## src/rtl/lfsr_rng.sv

```systemverilog
// lfsr_rng: Fibonacci LFSR with a bounded random-draw engine.
// A draw masks the LFSR state to the smallest 2^k-1 covering the bound and
// retries on rejection; after MAX_RETRY rejections it folds the candidate
// back into range by subtracting (bound+1).
// Optional macro: LFSR_RNG_ZERO_GUARD_EN -- an all-zero state (only reachable
// by loading zero) is replaced by SEED on the next edge unless reloaded.
module lfsr_rng #(
  parameter int unsigned      WIDTH     = 16,
  parameter logic [WIDTH-1:0] TAPS      = WIDTH'(16'hB400),
  parameter logic [WIDTH-1:0] SEED      = WIDTH'(1),
  parameter int unsigned      MAX_RETRY = 4
) (
  input  logic             clk,
  input  logic             iReset,
  input  logic             iEnable,
  input  logic             iLoad,
  input  logic [WIDTH-1:0] iSeed,
  input  logic             iReq,
  input  logic [WIDTH-1:0] iMax,
  output logic [WIDTH-1:0] oState,
  output logic [WIDTH-1:0] oValue,
  output logic             oValid,
  output logic             oBusy
);

  localparam int unsigned RETRY_W = 4;

  typedef enum logic [1:0] {
    IDLE = 2'd0,
    DRAW = 2'd1,
    DONE = 2'd2
  } state_t;

  state_t               state_q, state_d;
  logic [WIDTH-1:0]     lfsr_q, lfsr_d;
  logic [WIDTH-1:0]     max_q, max_d;
  logic [WIDTH-1:0]     mask_q, mask_d;
  logic [WIDTH-1:0]     value_q, value_d;
  logic [RETRY_W-1:0]   retry_q, retry_d;
  logic                 valid_q, valid_d;
  logic                 busy_q, busy_d;
  logic                 feedback;
  logic [WIDTH-1:0]     lfsr_step;
  logic [WIDTH-1:0]     cand;

  // Smallest all-ones value >= x: smear the highest set bit downwards.
  function automatic logic [WIDTH-1:0] smear(input logic [WIDTH-1:0] x);
    logic [WIDTH-1:0] m;
    m = x;
    for (int unsigned s = 1; s < WIDTH; s = s << 1) begin
      m = m | (m >> s);
    end
    return m;
  endfunction

  assign feedback  = ^(lfsr_q & TAPS);
  assign lfsr_step = {lfsr_q[WIDTH-2:0], feedback};
  assign cand      = lfsr_q & mask_q;

  // LFSR next state: load beats (optional zero recovery) beats step beats hold.
  always_comb begin
    lfsr_d = lfsr_q;
    if (iLoad) begin
      lfsr_d = iSeed;
    end
`ifdef LFSR_RNG_ZERO_GUARD_EN
    else if (lfsr_q == '0) begin
      lfsr_d = SEED;
    end
`endif
    else if (iEnable || (state_q == DRAW)) begin
      lfsr_d = lfsr_step;
    end
  end

  // Draw FSM next state and registered-output next values.
  always_comb begin
    state_d = state_q;
    retry_d = retry_q;
    max_d   = max_q;
    mask_d  = mask_q;
    value_d = value_q;
    case (state_q)
      IDLE: begin
        if (iReq) begin
          state_d = DRAW;
          max_d   = iMax;
          mask_d  = smear(iMax);
          retry_d = '0;
        end
      end
      DRAW: begin
        if (cand <= max_q) begin
          value_d = cand;
          state_d = DONE;
        end else if ((32'(retry_q) + 32'd1) < MAX_RETRY) begin
          retry_d = retry_q + RETRY_W'(1);
        end else begin
          // mask <= 2*max+1, so the folded value always lands in [0, max]
          value_d = WIDTH'({1'b0, cand} - {1'b0, max_q} - (WIDTH+1)'(1));
          state_d = DONE;
        end
      end
      DONE: begin
        state_d = IDLE;
      end
      default: begin
        state_d = IDLE;
      end
    endcase
    valid_d = (state_d == DONE);
    busy_d  = (state_d != IDLE);
  end

  // State and output registers with asynchronous reset.
  always_ff @(posedge clk or posedge iReset) begin
    if (iReset) begin
      state_q <= IDLE;
      lfsr_q  <= SEED;
      max_q   <= '0;
      mask_q  <= '0;
      value_q <= '0;
      retry_q <= '0;
      valid_q <= 1'b0;
      busy_q  <= 1'b0;
    end else begin
      state_q <= state_d;
      lfsr_q  <= lfsr_d;
      max_q   <= max_d;
      mask_q  <= mask_d;
      value_q <= value_d;
      retry_q <= retry_d;
      valid_q <= valid_d;
      busy_q  <= busy_d;
    end
  end

  assign oState = lfsr_q;
  assign oValue = value_q;
  assign oValid = valid_q;
  assign oBusy  = busy_q;

endmodule

```

## config.mk

```make
export PLATFORM = asap7
export DESIGN_NAME = lfsr_rng
export DESIGN_NICKNAME = d
export VERILOG_FILES = /design/src/rtl/lfsr_rng.sv
export SDC_FILE = /design/constraint.sdc
export NUM_CORES = 1
export LEC_CHECK = 0
export ABC_AREA = 1
export BUFFER_PORTS_ARGS = -buffer_cell BUFx2_ASAP7_75t_R
export CAP_MARGIN = 5
export CORE_ASPECT_RATIO = 0.75
export CORE_UTILIZATION = 40
export CORNER = BC
export CTS_CLUSTER_DIAMETER = 8
export DETAILED_ROUTE_END_ITERATION = 6
export GPL_TIMING_DRIVEN = 0
export PLACE_DENSITY_LB_ADDON = 0.12
export SLEW_MARGIN = 20
export SYNTH_ARGS = -nofsm -noshare
export SYNTH_HDL_FRONTEND = slang
export SYNTH_SLANG_ARGS = --single-unit
```

## constraint.sdc

```tcl
# times in ps, capacitances in fF
create_clock -name clk -period 400 [get_ports clk]
set_clock_uncertainty 15 [all_clocks]
set_input_delay 100 -clock clk [delete_from_list [all_inputs] [get_ports clk]]
set_output_delay 100 -clock clk [all_outputs]
set_load 1 [all_outputs]
```

---- After elaboration in Yosys (flattened, before gate mapping) ----
Index checks and enable logic that the tools add are counted.
word-level totals
  flip-flop bits (word level) ............. 72
  input port bits ......................... 37
  output and inout port bits .............. 34
operators by class
  $add $sub $neg .......................... 4
  order comparisons ....................... 2
  equality and inequality tests ........... 6
  multiplexer cells ....................... 12
  bitwise operators ....................... 5
  reduce and logical (&&, ||, !) cells .... 9
operator list
  cell                     number
  $mux W16                 4
  $and A16 B16 Y16         1
  $le A16 B16 Y1           1
  $or A16 B12 Y16          1
  $or A16 B14 Y16          1
  $or A16 B15 Y16          1
  $or A16 B8 Y16           1
  $reduce_xor A16 Y1       1
  $sub A16 B1 Y16 const B  1
  $sub A16 B16 Y16         1
  $mux W4                  3
  $pmux W4 S2              1
  $mux W2                  3
  $ne A2 B2 Y1 const B     3
  $reduce_bool A2 Y1       3
  $add A4 B1 Y5 const B    1
  $lt A5 B3 Y1 const B     1
  $add A4 B1 Y4 const B    1
  $pmux W2 S2              1
  $reduce_and A2 Y1        2
  $reduce_and A4 Y1        1
  $eq A2 B1 Y1 const B     1
  $eq A2 B2 Y1 const B     1
  $logic_not A2 Y1         1
  other kinds (2)          2

---- Logic depth before layout (Yosys ltp) ----
Gate-level depths: netlist (run 1).
  depth after elaboration ................. 6
  gate-level depth with buffers ........... 16
  mapped depth without buffers ............ 15

---- Worst setup path before layout (run 1) ----
Ideal clock, no wire load.
  path type ............................... register to register
  start ................................... register lfsr_q[1], in the netlist oState[1]
  end ..................................... register value_q[0], in the netlist oValue[0]
  arrival ................................. 289.6 ps
  slack ................................... 80.3 ps
  stages on the path, launching flop included .. 17
  buffers on the path ..................... 1
  period minus slack after synthesis ...... 319.7 ps
  path through ............................ DFFASRHQNx1 INVx1 NAND2x1 FAx1 INVx2 NAND2x1 NAND2x1 OAI21x1 NAND2x2 AOI21x1 NAND2x2 NAND2x2 AOI21x1 INVx4 BUFx12f NAND2x2 OAI21x1
between the ends
  word-level cells in the longest chain between the ends .. 4
  elaborated cells between the ends (all ways) .. 5
  classes of those cells .................. 1 x order compare; 1 x eq/ne; 1 x mux; 1 x bitwise; 1 x reduce/logical
ends and longest elaborated chain
  what                         line  RTL
  start, declared              35    logic [WIDTH-1:0] lfsr_q, lfsr_d;
  start signal, assigned       128   lfsr_q <= lfsr_d;
  $and A16 B16 Y16 (*)         58    assign cand = lfsr_q & mask_q;
  $le A16 B16 Y1 (*)           93    if (cand <= max_q) begin
  $ne A2 B2 Y1 (no line)       -
  $reduce_and A2 Y1 (no line)  -
  end signal, assigned         131   value_q <= value_d;
  end, declared                38    logic [WIDTH-1:0] value_q, value_d;
Mark *: on every way between the ends. The rest lies on a longest branch, timed or not.
A chain may end at the register's enable or synchronous reset.

---- Final worst setup path (run 1) ----
  start ................................... register lfsr_q[0], in the netlist oState[0]
  end ..................................... register value_q[0], in the netlist oValue[0]
between the ends
  word-level cells in the longest chain between the ends .. 5
  elaborated cells between the ends (all ways) .. 8
  classes of those cells .................. 2 x add/sub; 1 x order compare; 1 x eq/ne; 2 x mux; 1 x bitwise; 1 x reduce/logical
ends and longest elaborated chain
  what                  line  RTL
  $and A16 B16 Y16 (*)  58
  $sub A16 B16 Y16      100   value_d = WIDTH'({1'b0, cand} - {1'b0, max_q} - (WIDTH+1)'(1));
  $sub A16 B1 Y16       100
  $mux W16              96    end else if ((32'(retry_q) + 32'd1) < MAX_RETRY) begin
  $mux W16              93
Mark *: on every way between the ends. The rest lies on a longest branch, timed or not. The select of a mux whose other input is x is not followed.

==> results.md, run 1 <==
- Hold Crit Start: mask_q[2]
- Area grow syn2layout: 19.0%
- Yosys top cell area share: 0.390
- Total of max-cap violations: 0
- Total Wirelength: between 1000 and 1500 um
- Slack of the critical path: 40.6 ps
- Arrival time worst endpoint: 377 ps
- Share of layout cells above drive strength 1: 0.272
- Worst Hold Class: reg -> reg
- Final setup fails: 0
- Critical path endpoint category: register
- Number of port buffers: 70
- Syn avg cell area: 0.130 um2
- Seq/Total Area, Yosys: 0.390
- Leakage power: 0.0408 uW
- Hold Vio Cnt, Final: 0
- Reg2Reg Launch Point: oState[0]
- Fin nets: 714
- DP Worst Slack: 44.6 ps
- CTS HTree Levels: 3
- TNS Setup: 0 ps
- Placement Cell Area: 79.3 um2
- Final Max Slew Viols: 0
- Post-CTS setup buffer count: 0
- Clock Tree Buf Depth: 2
- Top_reg_cell synth: DFFASRHQNx1
- CP bufs+invs: 3
- Hold_buf cts: 0
- CTS tree: built
- First-pass GRT wire length: 2270 um
- Peak supply drop: approximately 5.5 mV
- GRT Total Usage: 0.0801
- #FFs+latches synth: 70
- CP Max Fanout: 10
- Crit-path slowest cell: DFFASRHQNx1
- CTS buffer count: 9
- DP Wirelength: around 1200 um
- Asr flop ratio synth: 1.00
- Total grt overflow: 0
- Drt pass-1 iters: 4
- Vias per cell: 6.28
- Ports: 71
- Post-route minimum period: between 300 and 400 ps
- Crit share post-route: 0.898
- Leading area contributor after synthesis: DFFASRHQNx1
- Most frequent CP cell: NAND2x2
- Slew at the pin with the worst max-slew slack: 81.5 ps
- ANT nets after route: 0
- WL per Instance: roughly 1.9 um
- Die Y: approximately 13 um
- Post-synth cell types: 30
- FMAX: 2.78 GHz
- Critical Path Start: oState[0]
- Clk slew on worst S/H paths: about 17 ps
- Latest clock arrival within the worst-skew pair: 48 ps
- Final Wtd Congestion: roughly 0.57
- Crit-path cells: NOR2x1 -> NAND2x1 -> FAx1 -> INVx2 -> NAND2x1 -> NAND2x1 -> OAI21x1 -> NAND2x2 -> AOI21x1 -> NAND2x2 -> NAND2x2 -> AOI21x1 -> INVx4 -> BUFx12f -> NAND2x2 -> OAI21x1
- Clock sinks: 70
- RSZ-0062 raised after global routing: no
- Top cells by area, synth: DFFASRHQNx1, NOR2x1, AO21x1
- Setup Crit Path Kind: reg -> reg
- CP Data Required Time: 418 ps
- DRC: 0
- Initial drt markers: 118
- Initial Util: 0.410
- Ys Warns: 1
- Largest net degree at the start of global routing: 30
- Slowest stage delay, CP: 55 ps
- Crit path launch type: register
- FP Rows: between 40 and 50
- Die W: around 17 um
- Power density cells: around 23000 nW/um2
- Most instantiated library cell after synthesis: INVx1
- Core region area: 166 um2
- Commonest cells post-synth: INVx1, NOR2x1, DFFASRHQNx1
- Post-route design area: 81.1 um2
- Rel. slew slack: 0.745
- Root Buffer: BUFx4
- Area of the die: 227 um2
- Vias after detailed routing: 4782
- Post-CTS Resized: 0
- Via count of the first global-routing pass: 4451
- Status: complete, no violations
- Worst path top cell family by delay: simple AND/OR/NAND/NOR gates
- Synth Instances: 523
- Mapped Area: around 68 um2
- Antenna Cells: 0
- Filler Cells Inserted: 927
## flip-flops by register name, indices dropped and copies added, names as in the netlist
| name | cells |
|---|---|
| mask_q | 15 |
| max_q | 16 |
| oBusy | 1 |
| oState | 16 |
| oValue | 16 |
| retry_q | 4 |
| state_q | 2 |
## per-layer routing
| metal | track usage | routed length, um | vias to the layer above |
|---|---|---|---|
| M6 | 0 | 0 | 0 |
| M7 | 0 | 0 | - |
| M5 | 0.0250 | 48 | 0 |
| M1 | - | - | 1856 |
| M4 | 0.0289 | 116 | 52 |
| M2 | 0.204 | 628 | 2644 |
| M3 | 0.140 | 634 | 230 |
## power breakdown
part | switching (uW) | total, uW | leakage, uW | internal [uW]
clock network | 95.8 | 198 | 0.00142 | 102
logic | 674 | 1170 | 0.0313 | 495
registers | 99.1 | 500 | 0.00808 | 400
## stage by stage
step                instances  utilization  hold slack (ps)  total power, uW
floorplan                 592            -             22.9             1510
global placement          744        0.473             24.4             1670
detailed placement        746        0.477             24.3             1680
CTS                       762        0.488             24.8             1880
global route              762        0.488             25.2             1950
finish                    762        0.488             24.6             1870
## worst reg2reg max path: cells and delay by family (launching register included)
family          cells  stage delay [ps]
simple gates        8              112
flops               1               55
fa+ha+maj           1               26
buf+inv             3               60
compound gates      4               77
## cell type report
cell class	count	area, um2	area share
inverter	89	4.01	0.0494
timing repair buffer	72	5.74	0.0708
clock inverter	2	0.160	0.00198
clock buffer	14	1.65	0.0203
buffer	16	1.40	0.0173
tie	70	3.06	0.0378
tap	82	2.39	0.0295
sequential	70	26.5	0.327
multi-input combinational	347	36.1	0.446
## logic make-up after synthesis
family          count (synthesis)  share of synthesized area
buf+inv                       105                     0.0792
xor+xnor                       22                     0.0520
flops                          70                      0.390
compound gates                139                      0.210
other cells                     1                   0.000642
simple gates                  182                      0.258
fa+ha+maj                       4                    0.00985
## worst paths after layout
kind                             end  slack, ps  cells past startpoint
max in group asynchronous  oState[0]        243                      3
min reg2reg                mask_q[2]         25                      1
min in group asynchronous   max_q[2]         51                      2
max                        oValue[0]         41                     16
min                        mask_q[2]         25                      1
max reg2reg                oValue[0]         41                     16
## cell usage in the layout (no fill, tap or decap), drive strengths merged
master | netlist | final
BUF | 16 | 102
INV | 89 | 91
NOR2 | 82 | 82
DFFASRHQN | 70 | 70
TIEHI | 1 | 70
AO21 | 64 | 64
NAND2 | 56 | 56
OAI21 | 38 | 38
AOI21 | 28 | 28
AND2 | 27 | 27
XOR2 | 16 | 16
NAND3 | 7 | 7
XNOR2 | 6 | 6
OA21 | 6 | 6
AND3 | 5 | 5
MAJ | 2 | 2
NOR3 | 2 | 2
OR4 | 2 | 2
FA | 2 | 2
OA211 | 1 | 1
OR2 | 1 | 1
AOI211 | 1 | 1
AO22 | 1 | 1
Note: power is estimated with default switching activity, not from simulation.
==> run 2: changes to the inputs <==
==> constraint.sdc (replaced) <==
# times in ps, capacitances in fF
create_clock -name clk -period 340 [get_ports clk]
set_clock_uncertainty 15 [all_clocks]
set_input_delay 85 -clock clk [delete_from_list [all_inputs] [get_ports clk]]
set_output_delay 85 -clock clk [all_outputs]
set_load 1 [all_outputs]
==> run 2 against run 1 <==
  * Setup slack got worse by 28 ps
  * Sequential cell count unchanged
  * Routed wire length increased by 1.6%
  * Critical endpoint is now oValue[3]
  * Largest power group unchanged
==> results.md, run 2 (synthesis gave the netlist of run 1 again) <==
- Status: complete, no violations
- Placement Cell Area: 79.3 um2 (unchanged)
- Worst hold path depth: 1 (unchanged)
- Clock Tree Buf Depth: 2 (unchanged)
- Vias after detailed routing: 4884 (+2.1%)
- Vias per cell: 6.29 (+0.29%)
- Largest net degree at the start of global routing: 30 (unchanged)
- Post-route minimum period: 328 ps (-31.5 ps)
- P_sw: 1040 uW (+19%)
- CP Data Required Time: 358 ps (-60 ps)
- Crit share post-route: 0.964 (+0.0658)
- Area grow syn2layout: 20.8%
- Antenna Cells: 0 (unchanged)
- Final Non-Filler Cells: 776 (+1.8%)
- Cell Int Power: 1220 uW (+22%)
- Initial Util: 0.410 (unchanged)
- Die Y: 13.3 um (unchanged)
- Slowest stage delay, CP: 53 ps (about the same)
- Total grt overflow: 0 (unchanged)
- GRT Total Usage: 0.0808 (+0.000678)
- Total Wirelength: 1450 um (+1.6%)
- Most common cell after layout, fill and taps aside: BUFx2
- Clk pwr share: 0.103 (-0.003)
- Slew at the pin with the worst max-slew slack: 81.8 ps (+0.252 ps)
- Area of the die: 227 um2 (unchanged)
- First-pass GRT wire length: 2280 um (+0.66%)
- Pwr Total: 2250 uW (+21%)
- Number of port buffers: 70 (unchanged)
- Combinational power share: 0.636 (+0.010)
- Share of layout cells above drive strength 1: 0.287 (+0.0147)
- Core region area: 166 um2 (unchanged)
- Power density cells: 27400 nW/um2 (+19%)
- Sw Ratio: 0.460 (-0.00581)
- Hold Vio Cnt, Final: 0 (unchanged)
- Latest clock arrival within the worst-skew pair: 48 ps (about the same)
- Slack of the critical path: 12.2 ps (-28.5 ps)
- Via count of the first global-routing pass: 4467 (+0.36%)
- Crit path launch type: register
- Final Wtd Congestion: 0.571 (unchanged)
- Critical path endpoint category: register
- FP Rows: 41 (unchanged)
- ANT nets after route: 0 (unchanged)
- Worst Hold Class: reg -> reg
- Final setup fails: 0 (unchanged)
- Arrival time worst endpoint: 346 ps (-32 ps)
- Clk slew on worst S/H paths: 17 ps (about the same)
- DP Wirelength: 1170 um (unchanged)
- Setup Crit Path Kind: reg -> reg
- Peak supply drop: 7.05 mV (+27%)
- DRC: 0 (unchanged)
- Crit-path cells: NOR2x1 -> NAND2x1 -> FAx1 -> INVx2 -> NAND2x1 -> NAND2x1 -> OAI21x1 -> NAND2x2 -> AOI21x1 -> NAND2x2 -> NAND2x2 -> BUFx3 -> BUFx2 -> OAI21x1 -> OAI21x1
- Post-route design area: 82.3 um2 (+1.5%)
- CTS tree: built
- Post-CTS Resized: 0 (unchanged)
- Fin nets: 728 (+2.0%)
- Ports: 71 (unchanged)
- Worst r2r path cells: 15 (-1)
- DP Worst Slack: -15.4 ps (-60.0 ps)
- Clock sinks: 70 (unchanged)
- Crit-path slowest cell: DFFASRHQNx1
- Final Max Slew Viols: 0 (unchanged)
- Drt pass-1 iters: 3 (-1)
- Seq pwr share: 0.261 (-0.007)
- CTS buffer count: 9 (unchanged)
- Commonest cells after routing, fill and taps aside: BUFx2, INVx1, NOR2x1
- Leakage power: 0.0420 uW (+3.1%)
- CP Max Fanout: 10 (unchanged)
- FMAX: 3.05 GHz (+9.6%)
- Total of max-cap violations: 0 (unchanged)
- Inst Count DP: 746 (unchanged)
- CTS HTree Levels: 3 (unchanged)
- Initial drt markers: 101 (-14%)
- Root Buffer: BUFx4
- Rel. slew slack: 0.744 (-0.000788)
- WL per Instance: 1.87 um (-0.22%)
- Die W: 17.1 um (unchanged)
-- run 2: final cells by class --
class	count	area, um2
fill	926	83.9
multi-input combinational	347	36.1
sequential	70	26.5
timing repair buffer	86	6.97
inverter	89	4.01
tie	70	3.06
tap	82	2.39
clock buffer	14	1.65
buffer	16	1.40
clock inverter	2	0.160
-- run 2: final timing paths --
kind	start	endpoint	slack [ps]
worst min register to register	mask_q[2]	mask_q[2]	25
worst max-delay path	oState[0]	oValue[3]	12
max in group asynchronous	iReset	oState[0]	200
worst min-delay path	mask_q[2]	mask_q[2]	25
min in group asynchronous	iReset	max_q[2]	36
worst max register to register	oState[0]	oValue[3]	12
-- run 2: power groups by stage --
stage	registers, uW	logic (uW)	clock network [uW]
after global placement	599	1370	0
final	588	1430	233
after detailed placement	597	1380	0
after CTS	589	1410	237
after floorplan	587	1190	0
after global routing	596	1510	248
-- run 2: metal layers --
metal | routed length [um] | GRT usage | up-vias
M2 | 633 | 0.207 | 2693
M3 | 643 | 0.140 | 251
M7 | 0 | 0 | -
M1 | - | - | 1884
M4 | 124 | 0.0291 | 56
M5 | 49 | 0.0250 | 0
M6 | 0 | 0 | 0
-- run 2: worst max-delay path, delay by kind of cell (launching register included) --
kind / cells / cell delay (ps)
AO/OA/AOI/OAI: 4 / 62
AND/OR/NAND/NOR: 7 / 93
flip-flops: 1 / 53
buffers and inverters: 3 / 58
adder cells (fa/ha/maj): 1 / 25
-- run 2: stage by stage --
stage / TNS [ps] / hold slack [ps] / util
2_1_floorplan: 0 / 22.9 / -
3_3_place_gp: -139 / 24.4 / 0.473
3_5_place_dp: -131 / 24.3 / 0.477
4_1_cts: 0 / 24.8 / 0.491
5_1_grt: -1.05 / 25.2 / 0.495
6_report: 0 / 24.6 / 0.495
-- run 2: what timing repair did --
item,4_1_cts,5_1_grt
endpoints found under the setup margin,16,12
hold buffers,0,0
setup buffers,6,8
pin swaps,2,3
endpoints found under the hold margin,0,0
